## src/rtl/adder_ctrl_pkg.sv

```systemverilog
// Shared constants and state encoding for the nibble-serial adder sequencer.
package adder_ctrl_pkg;
  localparam int NIBBLE_W = 4;
  typedef enum logic [1:0] {IDLE, CALC, DONE} state_e;
endpackage

```

## src/rtl/nibble_add.sv

```systemverilog
// Combinational 4-bit adder slice: a + b + cin -> sum, cout. Zero latency, no flow control.
module nibble_add
  import adder_ctrl_pkg::*;
(
  input  logic [NIBBLE_W-1:0] a,
  input  logic [NIBBLE_W-1:0] b,
  input  logic                cin,
  output logic [NIBBLE_W-1:0] sum,
  output logic                cout
);
  assign {cout, sum} = {1'b0, a} + {1'b0, b} + {{NIBBLE_W{1'b0}}, cin};
endmodule

```

## src/rtl/nibble_serial_adder_ctrl.sv

```systemverilog
// Adds WIDTH-bit operands one nibble per cycle through one shared 4-bit slice; result valid WIDTH/4 edges after accept,
// held while ready_i is low, new op accepted only in IDLE. ADDER_SUB_MODE_EN adds sub_i for A-B.
module nibble_serial_adder_ctrl
  import adder_ctrl_pkg::*;
#(
  parameter int WIDTH = 16
) (
  input  logic             clk_i,
  input  logic             rst_ni,
  input  logic             valid_i,
  output logic             ready_o,
  input  logic [WIDTH-1:0] a_i,
  input  logic [WIDTH-1:0] b_i,
  input  logic             carry_i,
`ifdef ADDER_SUB_MODE_EN
  input  logic             sub_i,
`endif
  output logic             valid_o,
  input  logic             ready_i,
  output logic [WIDTH-1:0] sum_o,
  output logic             carry_o,
  output logic             busy_o
);
  localparam int NIBBLES = WIDTH / NIBBLE_W;
  localparam int IDX_W   = (NIBBLES > 1) ? $clog2(NIBBLES) : 1;
  localparam logic [IDX_W-1:0] LAST_IDX = IDX_W'(NIBBLES - 1);

  if ((WIDTH % NIBBLE_W) != 0 || WIDTH < 8) begin : g_width_check
    $error("nibble_serial_adder_ctrl: WIDTH must be a multiple of 4 and >= 8");
  end

  state_e               state;
  logic [WIDTH-1:0]     a_sh;
  logic [WIDTH-1:0]     b_sh;
  logic [IDX_W-1:0]     idx;
  logic                 carry;
  logic [NIBBLE_W-1:0]  nib_sum;
  logic                 nib_cout;
  logic                 sub;

`ifdef ADDER_SUB_MODE_EN
  assign sub = sub_i;
`else
  assign sub = 1'b0;
`endif

  // Operands shift right so the slice always sees the current nibble at bit 0.
  nibble_add u_nibble_add (
    .a    (a_sh[NIBBLE_W-1:0]),
    .b    (b_sh[NIBBLE_W-1:0]),
    .cin  (carry),
    .sum  (nib_sum),
    .cout (nib_cout)
  );

  always_ff @(posedge clk_i or negedge rst_ni) begin
    if (!rst_ni) begin
      state   <= IDLE;
      a_sh    <= '0;
      b_sh    <= '0;
      idx     <= '0;
      carry   <= 1'b0;
      ready_o <= 1'b1;
      valid_o <= 1'b0;
      busy_o  <= 1'b0;
      sum_o   <= '0;
      carry_o <= 1'b0;
    end else begin
      case (state)
        IDLE: begin
          if (valid_i && ready_o) begin
            a_sh    <= a_i;
            b_sh    <= sub ? ~b_i : b_i;
            carry   <= sub ? 1'b1 : carry_i;
            idx     <= '0;
            ready_o <= 1'b0;
            busy_o  <= 1'b1;
            state   <= CALC;
          end
        end
        CALC: begin
          a_sh  <= a_sh >> NIBBLE_W;
          b_sh  <= b_sh >> NIBBLE_W;
          carry <= nib_cout;
          sum_o[int'(idx) * NIBBLE_W +: NIBBLE_W] <= nib_sum;
          if (idx == LAST_IDX) begin
            idx     <= '0;
            carry_o <= nib_cout;
            valid_o <= 1'b1;
            state   <= DONE;
          end else begin
            idx <= idx + 1'b1;
          end
        end
        DONE: begin
          if (ready_i) begin
            valid_o <= 1'b0;
            busy_o  <= 1'b0;
            ready_o <= 1'b1;
            state   <= IDLE;
          end
        end
        default: state <= IDLE;
      endcase
    end
  end
endmodule

```

## config.mk

```make
export PLATFORM = asap7
export DESIGN_NAME = nibble_serial_adder_ctrl
export DESIGN_NICKNAME = d
export VERILOG_FILES = /design/src/rtl/adder_ctrl_pkg.sv /design/src/rtl/nibble_add.sv /design/src/rtl/nibble_serial_adder_ctrl.sv
export SDC_FILE = /design/constraint.sdc
export NUM_CORES = 1
export LEC_CHECK = 0
export BUFFER_PORTS_ARGS = -buffer_cell BUFx4_ASAP7_75t_R
export CORE_AREA = 1 1 12.9 13.1
export CORNER = WC
export DETAILED_ROUTE_END_ITERATION = 16
export DIE_AREA = 0 0 13.9 14.1
export GPL_ROUTABILITY_DRIVEN = 0
export GPL_TIMING_DRIVEN = 0
export RECOVER_POWER = 25
export SETUP_SLACK_MARGIN = 2.0
export SLEW_MARGIN = 10
export SYNTH_ARGS = -nofsm -noshare
export SYNTH_HDL_FRONTEND = slang
export SYNTH_SLANG_ARGS = --single-unit
```

## constraint.sdc

```tcl
# times in ps, capacitances in fF
create_clock -name clk_i -period 750 [get_ports clk_i]
set_input_delay 225 -clock clk_i [delete_from_list [all_inputs] [get_ports clk_i]]
set_output_delay 225 -clock clk_i [all_outputs]
set_load 0.5 [all_outputs]
```

==> results of run 1 <==
==> metrics by stage <==
step	instance area, µm²	utilization [%]	hold slack [ps]	power, mW
after floorplan	46.5	-	86.5	0.345
after detailed placement	54.8	39.0	90.8	0.397
after global routing	56.7	40.3	93.5	0.475
after CTS	56.7	40.3	90.7	0.458
after global placement	54.8	39.0	89.4	0.394
final	56.7	40.3	90.0	0.454
==> critical path, delay by kind of cell (launching register included) <==
kind | cells | cell delay (ps)
buffers and inverters | 2 | 61
flip-flops | 1 | 107
==> sequential cells by signal (all words and copies together) (netlist names) <==
name	cells
a_sh	16
b_sh	16
sum_o	16
idx	2
state	2
busy_o	1
carry	1
carry_o	1
ready_o	1
valid_o	1
==> placed cells by master, fill, tap and decap left out <==
cell and n:
AND2x2 8, AND3x1 25, AND4x1 3, AO21x1 58, AO22x1 3, AO22x2 5
AOI211x1 1, AOI21x1 2, AOI221x1 1, BUFx10 1, BUFx2 8, BUFx3 9
BUFx4 64, BUFx6f 5, BUFx8 4, DFFASRHQNx1 57, FAx1 2, INVx1 60
INVx2 3, INVx3 1, MAJx2 3, NAND2x1 10, NAND2x2 2, OA211x2 2
OA21x2 32, OA31x2 4, OAI21x1 1, OR2x2 3, OR3x1 2, OR4x1 2
TIEHIx1 57, XNOR2x2 2, XOR2x2 1
==> power by group through the flow <==
stage / clock [mW] / combinational, mW / sequential, mW
6_report: 0.0605 / 0.249 / 0.145
5_1_grt: 0.0639 / 0.264 / 0.147
4_1_cts: 0.0615 / 0.251 / 0.145
3_5_place_dp: 0 / 0.250 / 0.147
3_3_place_gp: 0 / 0.248 / 0.147
2_1_floorplan: 0 / 0.201 / 0.144
==> cells in the mapped netlist, types with 3 or more instances <==
master,count
INVx2,3
BUFx6f,5
AND3x1,25
AND4x1,3
AO22x1,3
BUFx3,9
OA21x2,32
AND2x2,8
BUFx2,7
OR2x2,3
MAJx2,3
OA31x2,4
NAND2x1,10
AO21x1,58
DFFASRHQNx1,57
INVx1,60
AO22x2,5
==> logic make-up (layout without fill, tap and decap cells) <==
kind of cell / Yosys count / in the layout / share of synthesized area, %
adders and majority gates: 5 / 5 / 1.82
other: 1 / 57 / 0.0993
xor gates and xnor gates: 3 / 3 / 1.09
DFF: 57 / 57 / 49.0
and+or+nand+nor: 55 / 55 / 11.4
buffers and inverters: 84 / 155 / 11.0
AOI/OAI and AO/OA: 109 / 109 / 25.6
==> final timing paths <==
| kind | startpoint | end | depth (start not counted) | slack (ps) |
|---|---|---|---|---|
| max | ready_o | ready_o | 2 | 268 |
| min | ready_o | ready_o | 1 | 90 |
| max reg2reg | b_sh[0] | sum_o[2] | 7 | 309 |
| min reg2reg | ready_o | ready_o | 1 | 90 |
| max in group asynchronous | rst_ni | ready_o | 1 | 360 |
| min in group asynchronous | rst_ni | busy_o | 1 | 219 |
==> area by class of cell <==
class                           count  area [µm²]
Clock inverter                      1      0.0729
Tap cell                           88        2.57
Clock buffer                       14        1.82
Timing Repair Buffer               56        5.69
Buffer                             21        2.03
Sequential cell                    57        21.6
Fill cell                         753        83.8
Multi-Input combinational cell    172        17.6
Tie cell                           57        2.49
Inverter                           63        2.80
==> per-layer routing <==
layer  GRT usage [%]  up-vias
M1                 -     1210
M2              13.2     1700
M3              11.3      138
M4              2.71       23
M5              1.84        0
M6                 0        0
M7                 0        -
==> metrics.txt, run 1 <==
WP data arrival=257 ps; asr flop ratio synth=100%; TritonRoute pass-1 iters=4; wire length per cell=1.70 µm; Reg power frac=between 30% and 40%; diodes inserted=0; final setup margin=268 ps; M4 Wirelength=approximately 74 µm; register area share after synthesis=49.0%; Critical Path RT=525 ps; status=finished, violations left; Tcrit/Tclk final=64.2%; worst-case clock buffer depth=2; postcts setup bufs=0; die height=between 10 and 15 µm; Synth area leader=DFFASRHQNx1; max layer used=M5; Layout Cells excl Fill=529; count of cell types in the netlist=29; Worst Hold Class=flip-flop to flip-flop; CTS clk-pin slew, worst paths=between 30 and 40 ps; Int Power=0.299 mW; largest net degree at the start of global routing=between 50 and 60; # setup viols final=0; Area contributors post-synth=DFFASRHQNx1 (49%), AO21x1 (12%), OA21x2 (7.4%), INVx1 (6.0%), AND3x1 (5.0%); Placed Cells=514; core area=140 µm²; pwr dens=8010 nW/µm²; Initial DRC Count=67; worst-path fanout max=3; P_sw=0.155 mW; Max stage delay on crit path=107 ps; Synth Instances=roughly 310; Std-Cell Rows=44; vias per cell=5.81; Routed Antenna Nets=0; Synthesis Warnings=1; vias=between 3000 and 4000; maximum vdd ir drop=approximately 1.6 mV; clk sinks=57; M3 wire len=roughly 420 µm; Remaining DRCs=0; die area=approximately 200 µm²; crit-path cells=INVx2, BUFx4; leak pwr=536 nW; nets@finish=476; Slew Limit Fails=just under 60; first-pass GRT wire length=roughly 1500 µm; Synth Flop Type=DFFASRHQNx1; Tmin final=482 ps; GRT overflow=0; worst setup path class=flip-flop to output pin; Global Route Usage Sum=5.92%; Final Hold Viols=0; root buf cell=BUFx4; area fraction of the dominant cell type after synthesis=49.0%; share of layout cells above drive strength 1=35.6%; Detail Placement HPWL=about 660 µm; CTS Buf Count=9; maxcap violations=0; CTS tree=done; Rel. slew slack=-25.1%; Critical Path Start Type=flip-flop; Initial Utilization=between 30% and 40%; Hold-fix buffers, CTS=0; synthesized area=44.1 µm²; Post-Route WL=901 µm; Peak Freq=2080 MHz; RSZ-0062 raised after global routing=false; Yosys reg bits=between 50 and 60; Setup Skew=5.65 ps; Mean Syn Cell Area=0.140 µm²; Place WS=270 ps; Area Overhead vs Synth=28.6%; # port buffers=56; WL M2=~370 µm; Worst setup EP type=output pin; H-Tree Level Count=3; number of global-route vias before repair=between 3000 and 4000; Clock Power Share=approximately an eighth; Setup TNS=0 ps; Slew @ Worst Pin=400 ps; critical path's slowest cell=DFFASRHQNx1; switching part of the total=34.0%; Die Span X=13.9 µm; I/O pins=57; Resized cells post-CTS=0; Logic pwr share=54.8%; Clock Latency Late Sink=between 80 and 90 ps; failing checks=slew limit
No activity file was read; power rests on OpenSTA's default activity.
==> inputs of run 2 (changes only) <==
==> constraint.sdc (replaced) <==
# times in ps, capacitances in fF
create_clock -name clk_i -period 409 [get_ports clk_i]
set_input_delay 122.7 -clock clk_i [delete_from_list [all_inputs] [get_ports clk_i]]
set_output_delay 122.7 -clock clk_i [all_outputs]
set_load 0.5 [all_outputs]
==> run 2 against run 1 <==
Against the previous run:
- the run ends with slew limit, setup timing unresolved
- sequential cell count unchanged
- non-clock buffer count is 3 higher
- sequential share of layout area hardly changed
- critical path depth up 5
- final cell count rose by 0.57%
- register-to-register slack worse by 340 ps
- first-iteration DRC count is 33% lower
- worst hold slack got worse by 19 ps
- setup slack worse by 300 ps
- critical path type is now flip-flop to flip-flop
- core utilization grew 0.052 points
==> metrics.txt, run 2 (synthesized netlist as in run 1, its figures left out) <==
max layer used=M5; RSZ-0062 raised after global routing=true; Worst Hold Path Cells=3 (+2); Detail Placement HPWL=668 µm (+1.1%); critical path's slowest cell=DFFASRHQNx1; vias per cell=5.84 (+0.57%); CTS tree=done; clk sinks=57 (unchanged); Clock Power Share=11.8% (-1.5 points); CTS Buf Count=9 (unchanged); Tmin final=443 ps; diodes inserted=0 (unchanged); Remaining DRCs=0 (unchanged); Slew @ Worst Pin=404 ps (+3.48 ps); biggest regs=a_sh (16), b_sh (16), sum_o (16); worst-path fanout max=4 (+1); core area=140 µm² (unchanged); first-pass GRT wire length=1460 µm (+0.69%); Max stage delay on crit path=110 ps (+3 ps); total power=0.838 mW (+85%); failing checks=slew limit, setup timing; reg-to-reg critical path startpoint=b_sh[0]; Reg2Reg Depth=7 (unchanged); switching part of the total=34.2% (+0.13 points); # setup viols final=10 (+10); GRT overflow=0 (unchanged); Slew Limit Fails=58 (unchanged); Post-Route WL=892 µm (-1.0%); M4 Wirelength=75 µm (+1.4%); Reg power frac=31.7% (-0.2 points); Logic pwr share=56.4% (+1.6 points); FF-to-FF End=sum_o[2]; Critical Path RT=467 ps (-58 ps); TritonRoute pass-1 iters=3 (-1); Worst Hold Class=input port to flip-flop; setup slack, reg-to-reg=-34 ps (-343 ps); largest net degree at the start of global routing=58 (unchanged); Initial Utilization=31.4% (unchanged); vias=3106 (+1.1%); Hold-fix buffers, CTS=0 (unchanged); worst-case clock buffer depth=2 (unchanged); leak pwr=536 nW (about the same); Int Power=0.551 mW (+84%); maxcap violations=0 (unchanged); crit-path cells=FAx1, INVx1, FAx1, XNOR2x2, XNOR2x2, AND2x2, AO21x1; share of layout cells above drive strength 1=36.0% (+0.44 points); pwr dens=14800 nW/µm² (+84%); commonest non-fill, non-tap cells in the layout=BUFx4 (64), INVx1 (60), AO21x1 (58), DFFASRHQNx1 (57), TIEHIx1 (57); commonest non-fill, non-tap cell in the layout=BUFx4; WP data arrival=502 ps (+245 ps); CP Capture Point=sum_o[2]; worst setup path class=flip-flop to flip-flop; status=finished, violations left; WL M2=357 µm (-4.5%); Resized cells post-CTS=0 (unchanged); Rel. slew slack=-26.2% (-1.1 points); die area=196 µm² (unchanged); Worst setup EP type=flip-flop; nets@finish=479 (+0.63%); CTS clk-pin slew, worst paths=30 ps (about the same); final setup margin=-34.3 ps (-303 ps); Routed Antenna Nets=0 (unchanged); P_sw=0.286 mW (+85%); Worst Setup SP=b_sh[0]; Global Route Usage Sum=5.96% (+0.041 points); Place WS=-32.6 ps (-303 ps); Peak Freq=2260 MHz; Area Overhead vs Synth=28.8%; Setup Skew=5.41 ps (-0.243 ps); H-Tree Level Count=3 (unchanged); root buf cell=BUFx4; number of global-route vias before repair=3033 (+0.30%); # port buffers=56 (unchanged); maximum vdd ir drop=2.72 mV (+74%); M3 wire len=433 µm (+2.6%); Std-Cell Rows=44 (unchanged); Critical Path Start Type=flip-flop; Die Span X=13.9 µm (unchanged); I/O pins=57 (unchanged); Initial DRC Count=45 (-33%); Clock Latency Late Sink=88 ps (about the same); die height=14.1 µm (unchanged); Tcrit/Tclk final=108%; wire length per cell=1.68 µm (-1.6%); Final Hold Viols=0 (unchanged)
==> run 2: cell type report <==
type,count,area [µm²]
clock inverter,2,0.146
tie,57,2.49
clock buffer,13,1.52
fill,754,83.8
buffer,21,2.03
multi-input combinational,172,17.6
tap,88,2.57
sequential,57,21.6
inverter,63,2.80
timing repair buffer,59,5.99
==> run 2: metal layers <==
| layer | GRT usage [%] | vias to the layer above |
|---|---|---|
| M1 | - | 1216 |
| M2 | 13.5 | 1712 |
| M3 | 11.6 | 153 |
| M4 | 2.35 | 25 |
| M5 | 1.74 | 0 |
| M6 | 0 | 0 |
| M7 | 0 | - |
==> run 2: critical path: cells and delay by family (launching register included) <==
| kind | cells | cell delay (ps) |
|---|---|---|
| buf+inv | 1 | 34 |
| xor+xnor | 2 | 119 |
| compound gates | 1 | 22 |
| flops | 1 | 110 |
| simple gates | 1 | 32 |
| fa+ha+maj | 2 | 98 |
==> run 2: stage by stage <==
stage                     instance area, µm²  utilization, %  instances  TNS [ps]  hold slack (ps)
after floorplan                         46.5               -        370     -12.1             79.9
after global placement                  54.8            39.0        514     -76.5             89.4
after detailed placement                54.8            39.0        514      -103             92.1
after CTS                               56.7            40.3        531      -129             67.7
after global routing                    56.7            40.4        532      -272             64.4
final                                   56.7            40.4        532      -102             70.7
==> run 2: repair_timing <==
action / 4_1_cts / 5_1_grt
hold endpoints to repair: 0 / 0
setup endpoints to repair: 10 / 6
pin swaps: 2 / 2
gates cloned: 0 / 0
setup buffers: 2 / 1
==> run 2: power by group through the flow <==
stage / logic [mW] / registers, mW / clock network, mW
after floorplan: 0.369 / 0.263 / 0
after global placement: 0.455 / 0.268 / 0
after detailed placement: 0.458 / 0.270 / 0
after CTS: 0.476 / 0.266 / 0.101
after global routing: 0.501 / 0.270 / 0.105
final: 0.473 / 0.266 / 0.0990
==> run 2: worst min path at each step <==
stage	startpoint	to	slack (ps)
2_1_floorplan	rst_ni	ready_o	80
3_3_place_gp	ready_o	ready_o	89
3_5_place_dp	ready_o	ready_o	92
4_1_cts	ready_i	state[1]	68
5_1_grt	ready_i	state[1]	64
6_report	ready_i	state[1]	71
==> inputs of run 3 (changes only) <==
--- a/config.mk
+++ b/config.mk
@@ -12,6 +12,7 @@
 export DIE_AREA = 0 0 13.9 14.1
 export GPL_ROUTABILITY_DRIVEN = 0
 export GPL_TIMING_DRIVEN = 0
+export PLACE_DENSITY = 0.56
 export RECOVER_POWER = 25
 export SETUP_SLACK_MARGIN = 2.0
 export SLEW_MARGIN = 10
==> run 3 against run 2 <==
Against the previous run:
- the run still ends with slew limit, setup timing unresolved
- die area did not move
- non-clock buffer count rose by 1
- critical path type unchanged
- clock skew is 0.28 ps lower
- largest power group unchanged
- highest routed layer unchanged
- total power grew 0.34%
- routed wire length grew 0.56%
- setup slack better by 4.8 ps
- clock power grew 12%
- core utilization increased by 0.17 points
- sequential cell count unchanged
- count of clock-buffer cells in the layout increased by 1
- global-route usage is essentially flat
- maximum frequency is 1.1% higher
==> metrics.txt, run 3 (synthesized netlist as in run 1, its figures left out) <==
status=finished, violations left; failing checks=slew limit, setup timing; TritonRoute pass-1 iters=3 (unchanged); largest net degree at the start of global routing=58 (unchanged); reg-to-reg critical path startpoint=b_sh[0]; Detail Placement HPWL=656 µm (-1.8%); Rel. slew slack=-24.9% (+1.3 points); RSZ-0062 raised after global routing=true; GRT overflow=0 (unchanged); diodes inserted=0 (unchanged); # setup viols final=5 (-5); first-pass GRT wire length=1460 µm (-0.55%); Slew Limit Fails=58 (unchanged); commonest non-fill, non-tap cell in the layout=BUFx4; worst setup path class=flip-flop to flip-flop; CTS tree=done; Global Route Usage Sum=5.98% (+0.019 points); I/O pins=57 (unchanged); Placed Cells=514 (unchanged); Initial Utilization=31.4% (unchanged); Tcrit/Tclk final=107% (-1.2 points); Worst Setup SP=b_sh[0]; # port buffers=56 (unchanged); Initial DRC Count=33 (-27%); maxcap violations=0 (unchanged); leak pwr=540 nW (+0.88%); Area Overhead vs Synth=29.3%; number of global-route vias before repair=2918 (-3.8%); worst hold slack=70.8 ps (+0.109 ps); worst-case clock buffer depth=2 (unchanged); WP data arrival=498 ps (-4 ps); wire length per cell=1.68 µm (+0.37%); Max stage delay on crit path=108 ps (-2 ps); root buf cell=BUFx4; biggest regs=a_sh (16), b_sh (16), sum_o (16); nets@finish=480 (+0.21%); HP Start=ready_i; maximum vdd ir drop=3.37 mV (+24%); Die Span X=13.9 µm (unchanged); die height=14.1 µm (unchanged); Setup Skew=5.13 ps (-0.279 ps); pwr dens=14800 nW/µm² (about the same); WL M2=358 µm (+0.28%); Std-Cell Rows=44 (unchanged); Critical Path Start Type=flip-flop; Remaining DRCs=0 (unchanged); vias per cell=5.70 (-2.3%); critical path's slowest cell=DFFASRHQNx1; commonest non-fill, non-tap cells in the layout=BUFx4 (64), INVx1 (60), AO21x1 (58), DFFASRHQNx1 (57), TIEHIx1 (57); H-Tree Level Count=3 (unchanged); Critical Path RT=469 ps (about the same); final setup margin=-29.5 ps (+4.82 ps); Worst Hold Class=input port to flip-flop; M4 Wirelength=77 µm (+2.7%); total power=0.841 mW (+0.34%); clk sinks=57 (unchanged); Layout Cells excl Fill=533 (+0.19%); Hold-fix buffers, CTS=0 (unchanged); Worst setup EP type=flip-flop; Final Hold Viols=0 (unchanged); Resized cells post-CTS=0 (unchanged); die area=196 µm² (unchanged); Slew @ Worst Pin=400 ps (-4.20 ps); crit-path cells=FAx1, INVx1, FAx1, XNOR2x2, XNOR2x2, AND2x2, AO21x1; core area=140 µm² (unchanged); final core utilization=40.5% (+0.17 points); Peak Freq=2280 MHz (+1.1%); CTS clk-pin slew, worst paths=29 ps (about the same); M3 wire len=433 µm (unchanged); worst-path fanout max=4 (unchanged); CTS Buf Count=9 (unchanged); Post-Route WL=897 µm (+0.56%); Clock Latency Late Sink=88 ps (about the same); Buf+Inv Stages, Crit Path=1 (unchanged); Top delay family on crit path=XOR/XNOR gates; share of layout cells above drive strength 1=36.2% (+0.14 points); vias=3039 (-2.2%); Tmin final=438 ps (-4.82 ps); Routed Antenna Nets=0 (unchanged)
-- run 3: layout make-up --
cell class              instances  area [µm²]
well taps                      88        2.57
fillers                       766        83.5
clock buffers                  14        1.82
repair buffers                 60        5.99
plain buffers                  21        2.03
tie cells                      57        2.49
flip-flops and latches         57        21.6
clock inverters                 1      0.0729
inverters                      63        2.80
multi-input cells             172        17.6
-- run 3: report_power, final --
part | internal (mW) | switching [mW]
Clock | 0.0651 | 0.0457
Combinational | 0.263 | 0.201
Sequential | 0.227 | 0.0375
-- run 3: stage by stage --
stage	TNS [ps]	area, µm²	setup WS [ps]
finish	-56.9	57.0	-29.5
global route	-142	57.0	-43.4
CTS	-78.8	57.0	-34.0
detailed placement	-114	54.8	-32.9
global placement	-70.3	54.8	-26.7
floorplan	-12.1	46.5	-12.1
-- run 3: worst paths after layout --
| check | slack [ps] | cells after the start | endpoint |
|---|---|---|---|
| worst max-delay path | -29 | 7 | sum_o[2] |
| min in group asynchronous | 119 | 1 | sum_o[4] |
| max in group asynchronous | 132 | 1 | ready_o |
| worst max register to register | -29 | 7 | sum_o[2] |
| worst min-delay path | 71 | 3 | state[1] |
| worst min register to register | 89 | 1 | ready_o |
-- run 3: repair_timing --
| action | 4_1_cts | 5_1_grt |
|---|---|---|
| pin swaps | 1 | 1 |
| endpoints found under the hold margin | 0 | 0 |
| setup buffers | 4 | 0 |
| setup endpoints to repair | 9 | 6 |
-- run 3: layer usage --
layer,global-route usage (%),up-vias,part of all wire (%)
M7,0,-,0
M6,0,0,0
M5,1.95,0,3.1
M4,2.91,26,8.6
M3,11.4,147,48
M2,13.1,1648,40
M1,-,1218,-
-- run 3: worst min-delay path, cell delays in order --
cell     delay (ps)
BUFx4            28
OR3x1            23
NAND2x1          11
